--- config.mk ---
export PLATFORM = ihp-sg13g2
export DESIGN_NAME = pipelined_ripple_adder
export DESIGN_NICKNAME = d
export VERILOG_FILES = /design/src/rtl/pipelined_ripple_adder.sv
export SDC_FILE = /design/constraint.sdc
export NUM_CORES = 1
export LEC_CHECK = 0
export BUFFER_PORTS_ARGS = -buffer_cell sg13g2_buf_2
export CAP_MARGIN = 15
export CORE_MARGIN = 24
export CORE_UTILIZATION = 45
export CTS_CLUSTER_DIAMETER = 40
export DETAILED_ROUTE_END_ITERATION = 10
export PLACE_DENSITY = 0.66
export SLEW_MARGIN = 20
export SYNTH_ARGS = -nofsm -noshare
export SYNTH_HDL_FRONTEND = slang
export SYNTH_SLANG_ARGS = --single-unit
--- constraint.sdc ---
create_clock -name clk -period 1.1 [get_ports clk]
set_input_delay 0.22 -clock clk [delete_from_list [all_inputs] [get_ports clk]]
set_output_delay 0.22 -clock clk [all_outputs]
set_load 0.05 [all_outputs]
--- src/rtl/pipelined_ripple_adder.sv ---
// Pipelined ripple-carry add/subtract: WIDTH-bit chain cut into STAGES
// equal ripple segments with a register after each, valid/ready on both ends.
module pipelined_ripple_adder #(
    parameter int WIDTH  = 16,
    parameter int STAGES = 4
) (
    input  logic             clk,
    input  logic             rst_n,
    input  logic             in_valid,
    output logic             in_ready,
    input  logic [WIDTH-1:0] a,
    input  logic [WIDTH-1:0] b,
    input  logic             cin,
    input  logic             sub,
    output logic             out_valid,
    input  logic             out_ready,
    output logic [WIDTH-1:0] s,
    output logic             cout,
    output logic             ovf
);
    localparam int SEG = WIDTH / STAGES;

    // Only a held result at the tail can stall; bubbles never block the pipe.
    logic en;
    assign en       = !(out_valid && !out_ready);
    assign in_ready = en;

    for (genvar k = 1; k <= STAGES; k++) begin : g_stg
        localparam int LO = (k - 1) * SEG;
        localparam int HI = k * SEG;

        logic                v_in;
        logic                ci;
        logic [WIDTH-LO-1:0] op_a;
        logic [WIDTH-LO-1:0] op_b;
        logic [SEG-1:0]      seg_s;
        logic                seg_co;
        logic [HI-1:0]       s_nxt;
        logic                vld;
        logic [HI-1:0]       s_q;
        logic                c_q;

        // Operands shrink as they travel: each register keeps only the bits
        // not yet summed, so segment k always works on the low SEG bits.
        if (k == 1) begin : g_src
            assign v_in  = in_valid;
            assign op_a  = a;
            assign op_b  = b ^ {WIDTH{sub}};
            assign ci    = sub | cin;
            assign s_nxt = seg_s;
        end else begin : g_src
            assign v_in  = g_stg[k-1].vld;
            assign op_a  = g_stg[k-1].g_op.a_q;
            assign op_b  = g_stg[k-1].g_op.b_q;
            assign ci    = g_stg[k-1].c_q;
            assign s_nxt = {seg_s, g_stg[k-1].s_q};
        end

        prra_seg #(.SEG(SEG)) u_seg (
            .a  (op_a[SEG-1:0]),
            .b  (op_b[SEG-1:0]),
            .ci (ci),
            .s  (seg_s),
            .co (seg_co)
        );

        always_ff @(posedge clk or negedge rst_n) begin
            if (!rst_n) begin
                vld <= 1'b0;
                s_q <= '0;
                c_q <= 1'b0;
            end else if (en) begin
                vld <= v_in;
                s_q <= s_nxt;
                c_q <= seg_co;
            end
        end

        if (k < STAGES) begin : g_op
            logic [WIDTH-HI-1:0] a_q;
            logic [WIDTH-HI-1:0] b_q;
            always_ff @(posedge clk or negedge rst_n) begin
                if (!rst_n) begin
                    a_q <= '0;
                    b_q <= '0;
                end else if (en) begin
                    a_q <= op_a[WIDTH-LO-1:SEG];
                    b_q <= op_b[WIDTH-LO-1:SEG];
                end
            end
        end else begin : g_msb
            // Carry into the MSB recovered from the MSB sum bit: c = s ^ a ^ b.
            logic cm_q;
            always_ff @(posedge clk or negedge rst_n) begin
                if (!rst_n)
                    cm_q <= 1'b0;
                else if (en)
                    cm_q <= seg_s[SEG-1] ^ op_a[SEG-1] ^ op_b[SEG-1];
            end
        end
    end

    assign out_valid = g_stg[STAGES].vld;
    assign s         = g_stg[STAGES].s_q;
    assign cout      = g_stg[STAGES].c_q;
    assign ovf       = g_stg[STAGES].g_msb.cm_q ^ g_stg[STAGES].c_q;

endmodule

// One carry-chain segment: SEG full adders rippling bit by bit.
module prra_seg #(
    parameter int SEG = 4
) (
    input  logic [SEG-1:0] a,
    input  logic [SEG-1:0] b,
    input  logic           ci,
    output logic [SEG-1:0] s,
    output logic           co
);
    logic [SEG:0] c;

    always_comb begin
        c    = '0;
        s    = '0;
        c[0] = ci;
        for (int i = 0; i < SEG; i++) begin
            s[i]   = a[i] ^ b[i] ^ c[i];
            c[i+1] = (a[i] & b[i]) | (c[i] & (a[i] ^ b[i]));
        end
    end

    assign co = c[SEG];

endmodule

=== Word-level counts from Yosys, hierarchy flattened ===
Index checks and enable logic that the tools add are counted.

* Register bits: 97
* Input port bits: 38
* Output and inout port bits: 20
* Logic and storage cells: 107

* Bitwise gates (word level): 85
* Reduce and logical (&&, ||, !) cells: 3

{| class="wikitable"
|+ Operators with widths
! operator !! number
|-
| bitwise XOR 1 bit || 35
|-
| AND 1 bit || 32
|-
| OR 1 bit || 17
|-
| bitwise XOR 16 bit || 1
|-
| zero test 1 bit || 2
|-
| logical AND 1 bit || 1
|}

=== Logic depth before layout (Yosys ltp) ===
Gate-level depths: netlist of run 1.

* Word-level depth: 10
* Mapped depth: 6
* Depth with buffers taken out: 5

=== Cells and area by module ===
A second synthesis of run 1 with hierarchy kept.

* Cell total of the unflattened synthesis: 329
* Area, all modules: 8164.6 µm²

{| class="wikitable"
|+ Modules (own cells, without submodules)
! module !! instances !! cells an instance !! area each (µm²) !! seq. area each (µm²)
|-
| pipelined_ripple_adder || 1 || 241 || 7206.8 || 4751.9
|-
| prra_seg || 4 || 22 || 239.5 || 0.0
|}

=== Worst setup path after synthesis of run 1 ===
Ideal clock, no wire load.

* Path type: flip-flop to flip-flop
* Start point: register g_stg[4].vld (netlist: out_valid)
* End point: register g_stg[4].s_q[0] (netlist: s[0])
* Setup time: 123 ps
* Data arrival time: 1030 ps
* Data required time: 977 ps
* Setup slack: -53 ps
* Cell stages (with the launch flop): 6
* Buffers on the path: 3
* Clock period less this slack: 1153 ps
* Cells stage by stage: dfrbpq_1 > nor2b_1 > buf_2 > buf_2 > buf_2 > mux2_1

* Cells in the longest elaborated chain, start to end: 1

{| class="wikitable"
|+ Ends and longest elaborated chain
! element !! line !! text
|-
| start: declaration || 39 || <nowiki>logic vld;</nowiki>
|-
| start signal: assignment || 73 || <nowiki>vld <= v_in;</nowiki>
|-
| logical AND 1 bit || 25 || <nowiki>assign en = !(out_valid && !out_ready);</nowiki>
|-
| end signal: assignment || 74 || <nowiki>s_q <= s_nxt;</nowiki>
|-
| end: declaration || 40 || <nowiki>logic [HI-1:0] s_q;</nowiki>
|}

Every way passes these cells.
A chain may end at the register's enable or synchronous reset.

=== Worst setup path after layout of run 1 ===
* Start point: register g_stg[4].vld (netlist: out_valid)
* End point: output port in_ready

* Cells in the longest elaborated chain, start to end: 2

{| class="wikitable"
|+ Ends and longest elaborated chain
! element !! line !! text
|-
| logical AND 1 bit || 25 ||
|-
| zero test 1 bit || 25 ||
|-
| end: declaration || 10 || <nowiki>output logic in_ready,</nowiki>
|}

Every way passes these cells.

==> results_dict.tcl, run 1 <==
set metrics [dict create \
    outcome "finished with violations" \
    violations "max-fanout violations, negative setup slack" \
    drtPass1Iterations 4 \
    drc 0 \
    grtUsagemetal2 0.1313 \
    metal3_usage 0.08419 \
    gp_congestion 0.4959 \
    arrival_ps 940 \
    path_delay_family "buffers and inverters" \
    num_tap_cells 0 \
    drtIter0Drc 139 \
    first_global_vias 3289 \
    viasPerCell 5.842 \
    ir_drop_v 0.01479 \
    vias 3067 \
    fanout_violations 1 \
    port_buffers 57 \
    r2r_slack_ps 20 \
    synth_top_area_cell "dfrbpq_1" \
    p_total_mw 13.50 \
    final_hold_viol_count 0 \
    p_leak_nw 580.1 \
    die_y_um 184.0 \
    path_clk_slew_ps 40 \
    reg2reg_to "g_stg[1].s_q[3]" \
    pre_cts_ws_ps -3.023 \
    yosysWarnings 1 \
    routed_wl_um 12840 \
    whs_endpoint "g_stg[1].g_op.a_q[2]" \
    die_area_mm2 0.03387 \
    hold-path-cell-count 2 \
    syn_nets 434 \
    critical_path_class "reg -> out" \
    maxSlewHeadroom 0.9108 \
    die-width_um 184.0 \
    synth_top_area_share 0.5707 \
    antenna_found_initial 0 \
    end_kind "output pin" \
    worstPathBufferInverterCount 4 \
    hold_class "in -> reg" \
    slowest_delay_ps 200 \
    tightest_slew_ps 223.7 \
    crit_chain "nor2b_2 -> buf_8 -> inv_8 -> buf_16 -> buf_16" \
    syn_inst 396 \
    dpl.hpwl_um 9888 \
    setup_viol 1 \
    final_nets 550 \
    grt_pass1_wl_um 20440 \
    fin_ws_ps -57.49 \
    skew_ps 2.373 \
    drtAntennaViolNets 0 \
    cts_tree "done" \
    crit_required_ps 880 \
    core_area_mm2 0.01797 \
    diodes 0 \
    syn_to_final_growth_pct 17.43 \
    drive_above_1_share 0.2057 \
    synth.area.top_cells "dfrbpq_1 57%, mux2_1 14%, xnor2_1 5.9%" \
    numCtsBuffers 17 \
    final.min_clock_period_ps 1157 \
    drv_slew 0 \
    reg2reg_depth 8 \
    worstSetupStartpointType "flop" \
    rows 35 \
    syn_avg_cell_area_um2 21.03 \
    maxCapViolCount 0 \
    cts_root_buf "buf_4" \
    grt_start_max_net_pins 17 \
    grt_usage 0.05266 \
    slowest_stage "dfrbpq_2" \
    power_density_mw_per_mm2 1381 \
    grt_util_metal4 0.0002658 \
    crit_top_cell "buf_16" \
    overflow 0 \
    finalCritPeriodShare 1.052 \
    hold_path.startpoint "a[6]" \
    synth_area_mm2 0.008326 \
    cp_max_fo 2 \
    clockBufferDepth 2 \
    htreeDepth 4 \
    wl_per_cell_um 24.45 \
    num_io_pins 58 \
    rsz0062_at_grt "yes" \
    cts_sinks 97 \
    grt.busiest_layer "Metal2" \
    hold_buffers 0 \
    critPathLaunch "out_valid" \
    synth_cell_types 28 \
    ys_seq_area_frac 0.5707 \
    initial_utilization 0.4633 \
    synth-seq-cells 97 \
    r2r-start "out_valid" \
    clock_latency_ps 340 \
    fmax_ghz 0.8639 \
]
==> kinds of logic (layout without fill, tap and decap cells) <==
group | after synthesis | after routing | share of synthesized area
simple gates | 102 | 102 | 0.1055
buf+inv | 28 | 157 | 0.03530
compound gates | 60 | 60 | 0.07016
flops | 97 | 97 | 0.5707
xor+xnor | 44 | 44 | 0.07671
mux | 65 | 65 | 0.1416
==> sequential cells by signal, summed over array words and instances, names as in the netlist <==
name and cells:
cout 1, g_stg.c_q 3, g_stg.g_msb.cm_q 1, g_stg.g_op.a_q 24, g_stg.g_op.b_q 24, g_stg.s_q 24
g_stg.vld 3, out_valid 1, s 16
==> cells in the final DEF, fill, tap and decap left out <==
cell	Yosys	layout
nand4_1	9	9
buf_8	2	22
buf_1	1	35
a21o_1	5	5
inv_1	6	20
a21oi_2	0	1
and4_1	1	1
o21ai_1	38	38
dfrbpq_2	0	1
nor3_1	5	5
dfrbpq_1	97	96
nand2_1	37	37
inv_2	1	1
a21oi_1	11	10
buf_4	0	8
nand2b_1	7	7
mux2_1	65	65
nand3_1	10	10
buf_2	17	68
xnor2_1	34	34
nor4_2	1	1
or2_1	6	6
and3_1	2	2
nor2b_2	1	2
nor2b_1	6	5
nor2_2	0	1
xor2_1	10	10
buf_16	1	2
nor2_1	14	13
a22oi_1	3	3
inv_8	0	1
and2_1	3	3
a221oi_1	3	3
==> synth_stat cells, drive strengths merged <==
cell type / count
buf: 21
inv: 7
a21oi: 11
a221oi: 3
mux2: 65
nor2b: 7
o21ai: 38
xor2: 10
dfrbpq: 97
nand2: 37
nor2: 14
xnor2: 34
nor3: 5
nor4: 1
a22oi: 3
a21o: 5
nand3: 10
and2: 3
and3: 2
nand2b: 7
and4: 1
nand4: 9
or2: 6
==> per-stage QoR <==
stage / area [um^2] / utilization / hold slack, ps / TNS (ps) / cells
CTS: 9644 / 0.5366 / 62.46 / -606.0 / 524
floorplan: 8328 / - / 262.1 / 0 / 396
finish: 9778 / 0.5441 / 73.40 / -57.49 / 525
global route: 9778 / 0.5441 / 44.65 / -332.5 / 525
detailed placement: 9077 / 0.5051 / 277.2 / -3.023 / 489
global placement: 9077 / 0.5051 / 270.6 / 0 / 489
==> how the worst max path moves through the flow <==
stage	to	slack [ps]	depth (start not counted)
after CTS	in_ready	-70	5
after global routing	in_ready	-120	5
after global placement	g_stg[1].s_q[3]	40	6
after floorplan	s[0]	40	5
after detailed placement	g_stg[1].s_q[3]	-3	8
final	in_ready	-60	5
==> per-layer routing <==
metal	up-vias	wire length, um
Metal5	-	0
Metal4	0	210
Metal3	34	5633
Metal2	1344	6993
Metal1	1689	-
==> layout make-up <==
class / instances / area [um^2]
multi-input cells: 271 / 3293
clock buffers: 17 / 391.9
flip-flops and latches: 97 / 4754
inverters: 7 / 52.62
fillers: 957 / 8194
clock inverters: 15 / 81.65
repair buffers: 118 / 1205
==> power by group <==
part,switching (mW),internal [mW]
sequential,0.634,6.88
clock,0.884,1.14
combinational,1.93,2.04
==> what timing repair did <==
action	4_1_cts	5_1_grt
endpoints found under the setup margin	2	57
gates resized for setup	10	20
pin swaps	0	2
setup buffers	3	2
Power figures use the tool's default switching activity.
==> run 2, diff against run 1 <==
--- a/config.mk
+++ b/config.mk
@@ -12,6 +12,7 @@
 export CTS_CLUSTER_DIAMETER = 40
 export DETAILED_ROUTE_END_ITERATION = 10
 export PLACE_DENSITY = 0.66
+export RECOVER_POWER = 100
 export SLEW_MARGIN = 20
 export SYNTH_ARGS = -nofsm -noshare
 export SYNTH_HDL_FRONTEND = slang
==> constraint.sdc (replaced) <==
create_clock -name clk -period 1.1 [get_ports clk]
set_input_delay 0.055 -clock clk [delete_from_list [all_inputs] [get_ports clk]]
set_output_delay 0.055 -clock clk [all_outputs]
set_load 0.05 [all_outputs]
==> results_dict.tcl, run 2 (synthesis gave the netlist of run 1 again) <==
set metrics [dict create \
    vias 3166 \
    crit_required_ps 1320 \
    viasPerCell 5.788 \
    setup_viol 0 \
    rows 35 \
    final_hold_viol_count 0 \
    reg_top3 "g_stg.g_op.a_q (24), g_stg.g_op.b_q (24), g_stg.s_q (24)" \
    combPwrFrac 0.290 \
    slowest_stage "dfrbpq_2" \
    worstSetupStartpointType "flop" \
    drtAntennaViolNets 0 \
    drtPass1Iterations 4 \
    finalCritPeriodShare 0.9336 \
    holdWs_ps 43.88 \
    htreeDepth 4 \
    antenna_found_initial 0 \
    maxSlewHeadroom 0.8816 \
    tightest_slew_ps 296.9 \
    grt_pass1_wl_um 20870 \
    drtIter0Drc 147 \
    p_int_mw 9.957 \
    setup-tns-final_ps 0 \
    cts_root_buf "buf_4" \
    drive_above_1_share 0.1389 \
    hold_path.startpoint "a[1]" \
    cp_max_fo 7 \
    path_delay_family "buffers and inverters" \
    end_kind "flop" \
    grt_start_max_net_pins 17 \
    utilization 0.5578 \
    die-width_um 184.0 \
    fmax_ghz 0.9738 \
    clockBufferDepth 2 \
    grt_usage 0.05388 \
    p_leak_nw 562.5 \
    arrival_ps 1240 \
    path_clk_slew_ps 40 \
    drc 0 \
    cts_sinks 97 \
    diodes 0 \
    syn_to_final_growth_pct 20.40 \
    die_area_mm2 0.03387 \
    routed_wl_um 13160 \
    clock_latency_ps 330 \
    overflow 0 \
    first_global_vias 3333 \
    p_sw_mw 3.431 \
    crit_top_cell "buf_1" \
    gp_congestion 0.4938 \
    worstPathBufferInverterCount 4 \
    power_frac_clock 0.150 \
    wl_per_cell_um 24.05 \
    final_nets 572 \
    numCtsBuffers 17 \
    sw_frac_of_total 0.2563 \
    ir_drop_v 0.02004 \
    skew_ps 4.883 \
    r2r-start "out_valid" \
    final.min_clock_period_ps 1027 \
    hold_class "in -> reg" \
    drv_slew 0 \
    port_buffers 57 \
    fanout_violations 1 \
    final_common_cell "dfrbpq_1" \
    violations "max-fanout violations" \
    slowest_delay_ps 190 \
    critPathLaunch "out_valid" \
    outcome "finished with violations" \
    die_y_um 184.0 \
    dpl.hpwl_um 10080 \
    crit_chain "nor2b_2 -> buf_8 -> buf_1 -> buf_1 -> buf_2 -> mux2_1" \
    maxCapViolCount 0 \
    num_io_pins 58 \
    p_seq_frac 0.560 \
    core_area_mm2 0.01797 \
    power_density_mw_per_mm2 1336 \
    cts_tree "done" \
    final_cell_mix "96 x dfrbpq_1, 65 x mux2_1, 61 x buf_1" \
    critical_path_class "reg -> reg" \
    initial_utilization 0.4633 \
    num_tap_cells 0 \
]
==> run 2: final timing paths <==
| path | end | slack [ps] | cells after the start |
|---|---|---|---|
| max in group asynchronous | g_stg[1].g_op.a_q[6] | 130 | 4 |
| min in group asynchronous | g_stg[2].s_q[4] | 430 | 2 |
| max | g_stg[1].g_op.a_q[10] | 70 | 6 |
| max reg2reg | g_stg[1].g_op.a_q[10] | 70 | 6 |
| min reg2reg | g_stg[1].s_q[1] | 280 | 2 |
| min | g_stg[1].s_q[1] | 40 | 4 |
==> run 2: what timing repair did <==
action,CTS,global route
setup buffers,0,4
hold buffers,27,0
resized for setup,6,2
endpoints found under the setup margin,1,3
endpoints found under the hold margin,27,0
pin swaps,0,1
==> run 2: worst reg2reg max path: stages (launching register included) <==
cell and delay, ps:
dfrbpq_2 190, nor2b_2 120, buf_8 90, buf_1 80
buf_1 110, buf_2 150, mux2_1 180
==> run 2: metal layers <==
metal | wire length [um] | vias to the layer above | track usage
Metal3 | 5623 | 42 | 0.08357
Metal1 | - | 1741 | -
Metal5 | 0 | - | 0
Metal2 | 7293 | 1383 | 0.1380
Metal4 | 240 | 0 | 0
==> run 2: final cells by class <==
class	count	area (um^2)
sequential	97	4754
timing repair buffer	140	1462
clock buffer	17	391.9
fill	980	7947
inverter	7	45.36
multi-input combinational	271	3290
clock inverter	15	81.65
==> run 2: power groups by stage <==
stage	clock, mW	sequential (mW)	combinational, mW
2_1_floorplan	0	7.92	2.37
3_3_place_gp	0	7.55	3.72
3_5_place_dp	0	7.59	3.80
4_1_cts	2.05	7.54	3.91
5_1_grt	2.20	7.67	4.22
6_report	2.01	7.50	3.88
==> run 2: through the flow <==
step / power [mW] / cells / setup slack, ps / instance area, um^2
floorplan: 10.29 / 396 / 42.80 / 8328
global placement: 11.27 / 484 / 119.7 / 9092
detailed placement: 11.39 / 484 / 58.38 / 9092
CTS: 13.51 / 543 / 31.76 / 10040
global route: 14.09 / 547 / -0.1288 / 10020
finish: 13.39 / 547 / 73.09 / 10020
==> run 3, diff against run 2 <==
--- a/config.mk
+++ b/config.mk
@@ -11,8 +11,9 @@
 export CORE_UTILIZATION = 45
 export CTS_CLUSTER_DIAMETER = 40
 export DETAILED_ROUTE_END_ITERATION = 10
+export GPL_ROUTABILITY_DRIVEN = 0
 export PLACE_DENSITY = 0.66
-export RECOVER_POWER = 100
+export RECOVER_POWER = 50
 export SLEW_MARGIN = 20
 export SYNTH_ARGS = -nofsm -noshare
 export SYNTH_HDL_FRONTEND = slang
==> results_dict.tcl, run 3 (synthesis gave the netlist of run 1 again) <==
set metrics [dict create \
    outcome "finished with violations" \
    violations "max-fanout violations" \
    core_area_mm2 0.01797 \
    cts_tree "done" \
    final_area_mm2 0.01003 \
    power_density_mw_per_mm2 1336 \
    initial_utilization 0.4633 \
    syn_to_final_growth_pct 20.48 \
    slowest_delay_ps 190 \
    rows 35 \
    final_nets 572 \
    p_leak_nw 562.4 \
    viasPerCell 5.781 \
    die_y_um 184.0 \
    numCtsBuffers 17 \
    drv_slew 0 \
    setup-tns-final_ps 0 \
    grtUsagemetal2 0.1380 \
    antenna_found_initial 0 \
    die-width_um 184.0 \
    drc 0 \
    multi_input_area_mm2 0.003290 \
    grt_util_metal4 0 \
    num_io_pins 58 \
    skew_ps 4.818 \
    route.metal4.wl_um 220 \
    maxCapViolCount 0 \
    grt_pass1_wl_um 20870 \
    crit_top_cell "buf_1" \
    clock_latency_ps 330 \
    reg_top3 "g_stg.g_op.a_q (24), g_stg.g_op.b_q (24), g_stg.s_q (24)" \
    vias 3162 \
    path_clk_slew_ps 40 \
    port_buffers 57 \
    dpl.hpwl_um 10080 \
    drive_above_1_share 0.1463 \
    final.min_clock_period_ps 1027 \
    setup_viol 0 \
    ir_drop_v 0.02004 \
    diodes 0 \
    cp_max_fo 7 \
    arrival_ps 1240 \
    final_cell_mix "96 x dfrbpq_1, 65 x mux2_1, 57 x buf_1" \
    first_global_vias 3333 \
    drtAntennaViolNets 0 \
    finalCritPeriodShare 0.9335 \
    placed_cell_area_mm2 0.009092 \
    routed_wl_um 13160 \
    cts_root_buf "buf_4" \
    crit_chain "nor2b_2 -> buf_8 -> buf_1 -> buf_1 -> buf_2 -> mux2_1" \
    fanout_violations 1 \
    maxSlewHeadroom 0.8815 \
    grt_usage 0.05388 \
    htreeDepth 4 \
    wl_metal2_um 7308 \
    fillers 979 \
    dr_wl_metal3_um 5627 \
    worstSetupStartpointType "flop" \
    wl_per_cell_um 24.05 \
    final_common_cell "dfrbpq_1" \
    hold_class "in -> reg" \
    cts_sinks 97 \
    num_tap_cells 0 \
    clockBufferDepth 2 \
    slowest_stage "dfrbpq_2" \
    worstPathBufferInverterCount 4 \
    overflow 0 \
    final_hold_viol_count 0 \
    drtPass1Iterations 4 \
    die_area_mm2 0.03387 \
    crit_required_ps 1320 \
    end_kind "flop" \
    grt.busiest_layer "Metal2" \
    fmax_ghz 0.9738 \
    final_cells 547 \
    tightest_slew_ps 297.1 \
    critical_path_class "reg -> reg" \
    metal3_usage 0.08357 \
    seqCellArea_mm2 0.004754 \
    drtIter0Drc 144 \
    dp_cells 484 \
    grt_start_max_net_pins 17 \
    path_delay_family "buffers and inverters" \
]
-- run 3: final cells by class --
type | count | area share
clock buffer | 17 | 0.03907
sequential | 97 | 0.4739
multi-input combinational | 271 | 0.3279
inverter | 7 | 0.004522
timing repair buffer | 140 | 0.1465
clock inverter | 15 | 0.008139
-- run 3: routing by layer --
layer	share of wire	vias up
Metal4	0.017	0
Metal2	0.56	1382
Metal3	0.43	39
Metal5	0	-
Metal1	-	1741
-- run 3: final timing paths --
| path | start | end | slack (ps) | cells after the start |
|---|---|---|---|---|
| setup reg to reg | out_valid | g_stg[1].g_op.a_q[10] | 70 | 6 |
| min in group asynchronous | rst_n | g_stg[2].s_q[4] | 430 | 2 |
| hold / removal | a[1] | g_stg[1].s_q[1] | 40 | 4 |
| hold reg to reg | g_stg[1].s_q[1] | g_stg[1].s_q[1] | 280 | 2 |
| setup / recovery | out_valid | g_stg[1].g_op.a_q[10] | 70 | 6 |
| max in group asynchronous | rst_n | g_stg[1].g_op.a_q[6] | 130 | 4 |
-- run 3: stage by stage --
step	utilization	hold slack (ps)	total power, mW	setup WS (ps)
5_1_grt	0.5582	34.85	14.11	-0.1296
6_report	0.5582	43.85	13.41	73.10
4_1_cts	0.5584	23.42	13.51	31.76
3_5_place_dp	0.5059	250.5	11.39	58.38
2_1_floorplan	-	152.0	10.29	42.80
3_3_place_gp	0.5059	248.8	11.27	119.7
-- run 3: what timing repair did --
action	in CTS	in global routing
endpoints found under the hold margin	27	0
setup endpoints to repair	1	3
setup buffers	0	4
hold buffers	27	0
gates cloned	0	0
pin swaps	0	1
resized for setup	6	2
-- run 3: worst register-to-register path: stages (launching register included) --
cell	delay [ps]
dfrbpq_2	190
nor2b_2	120
buf_8	90
buf_1	80
buf_1	110
buf_2	150
mux2_1	180
-- run 3: power breakdown --
group | internal [mW] | switching, mW
clock network | 1.14 | 0.871
logic | 1.96 | 1.94
registers | 6.88 | 0.624
total | 9.97 | 3.43
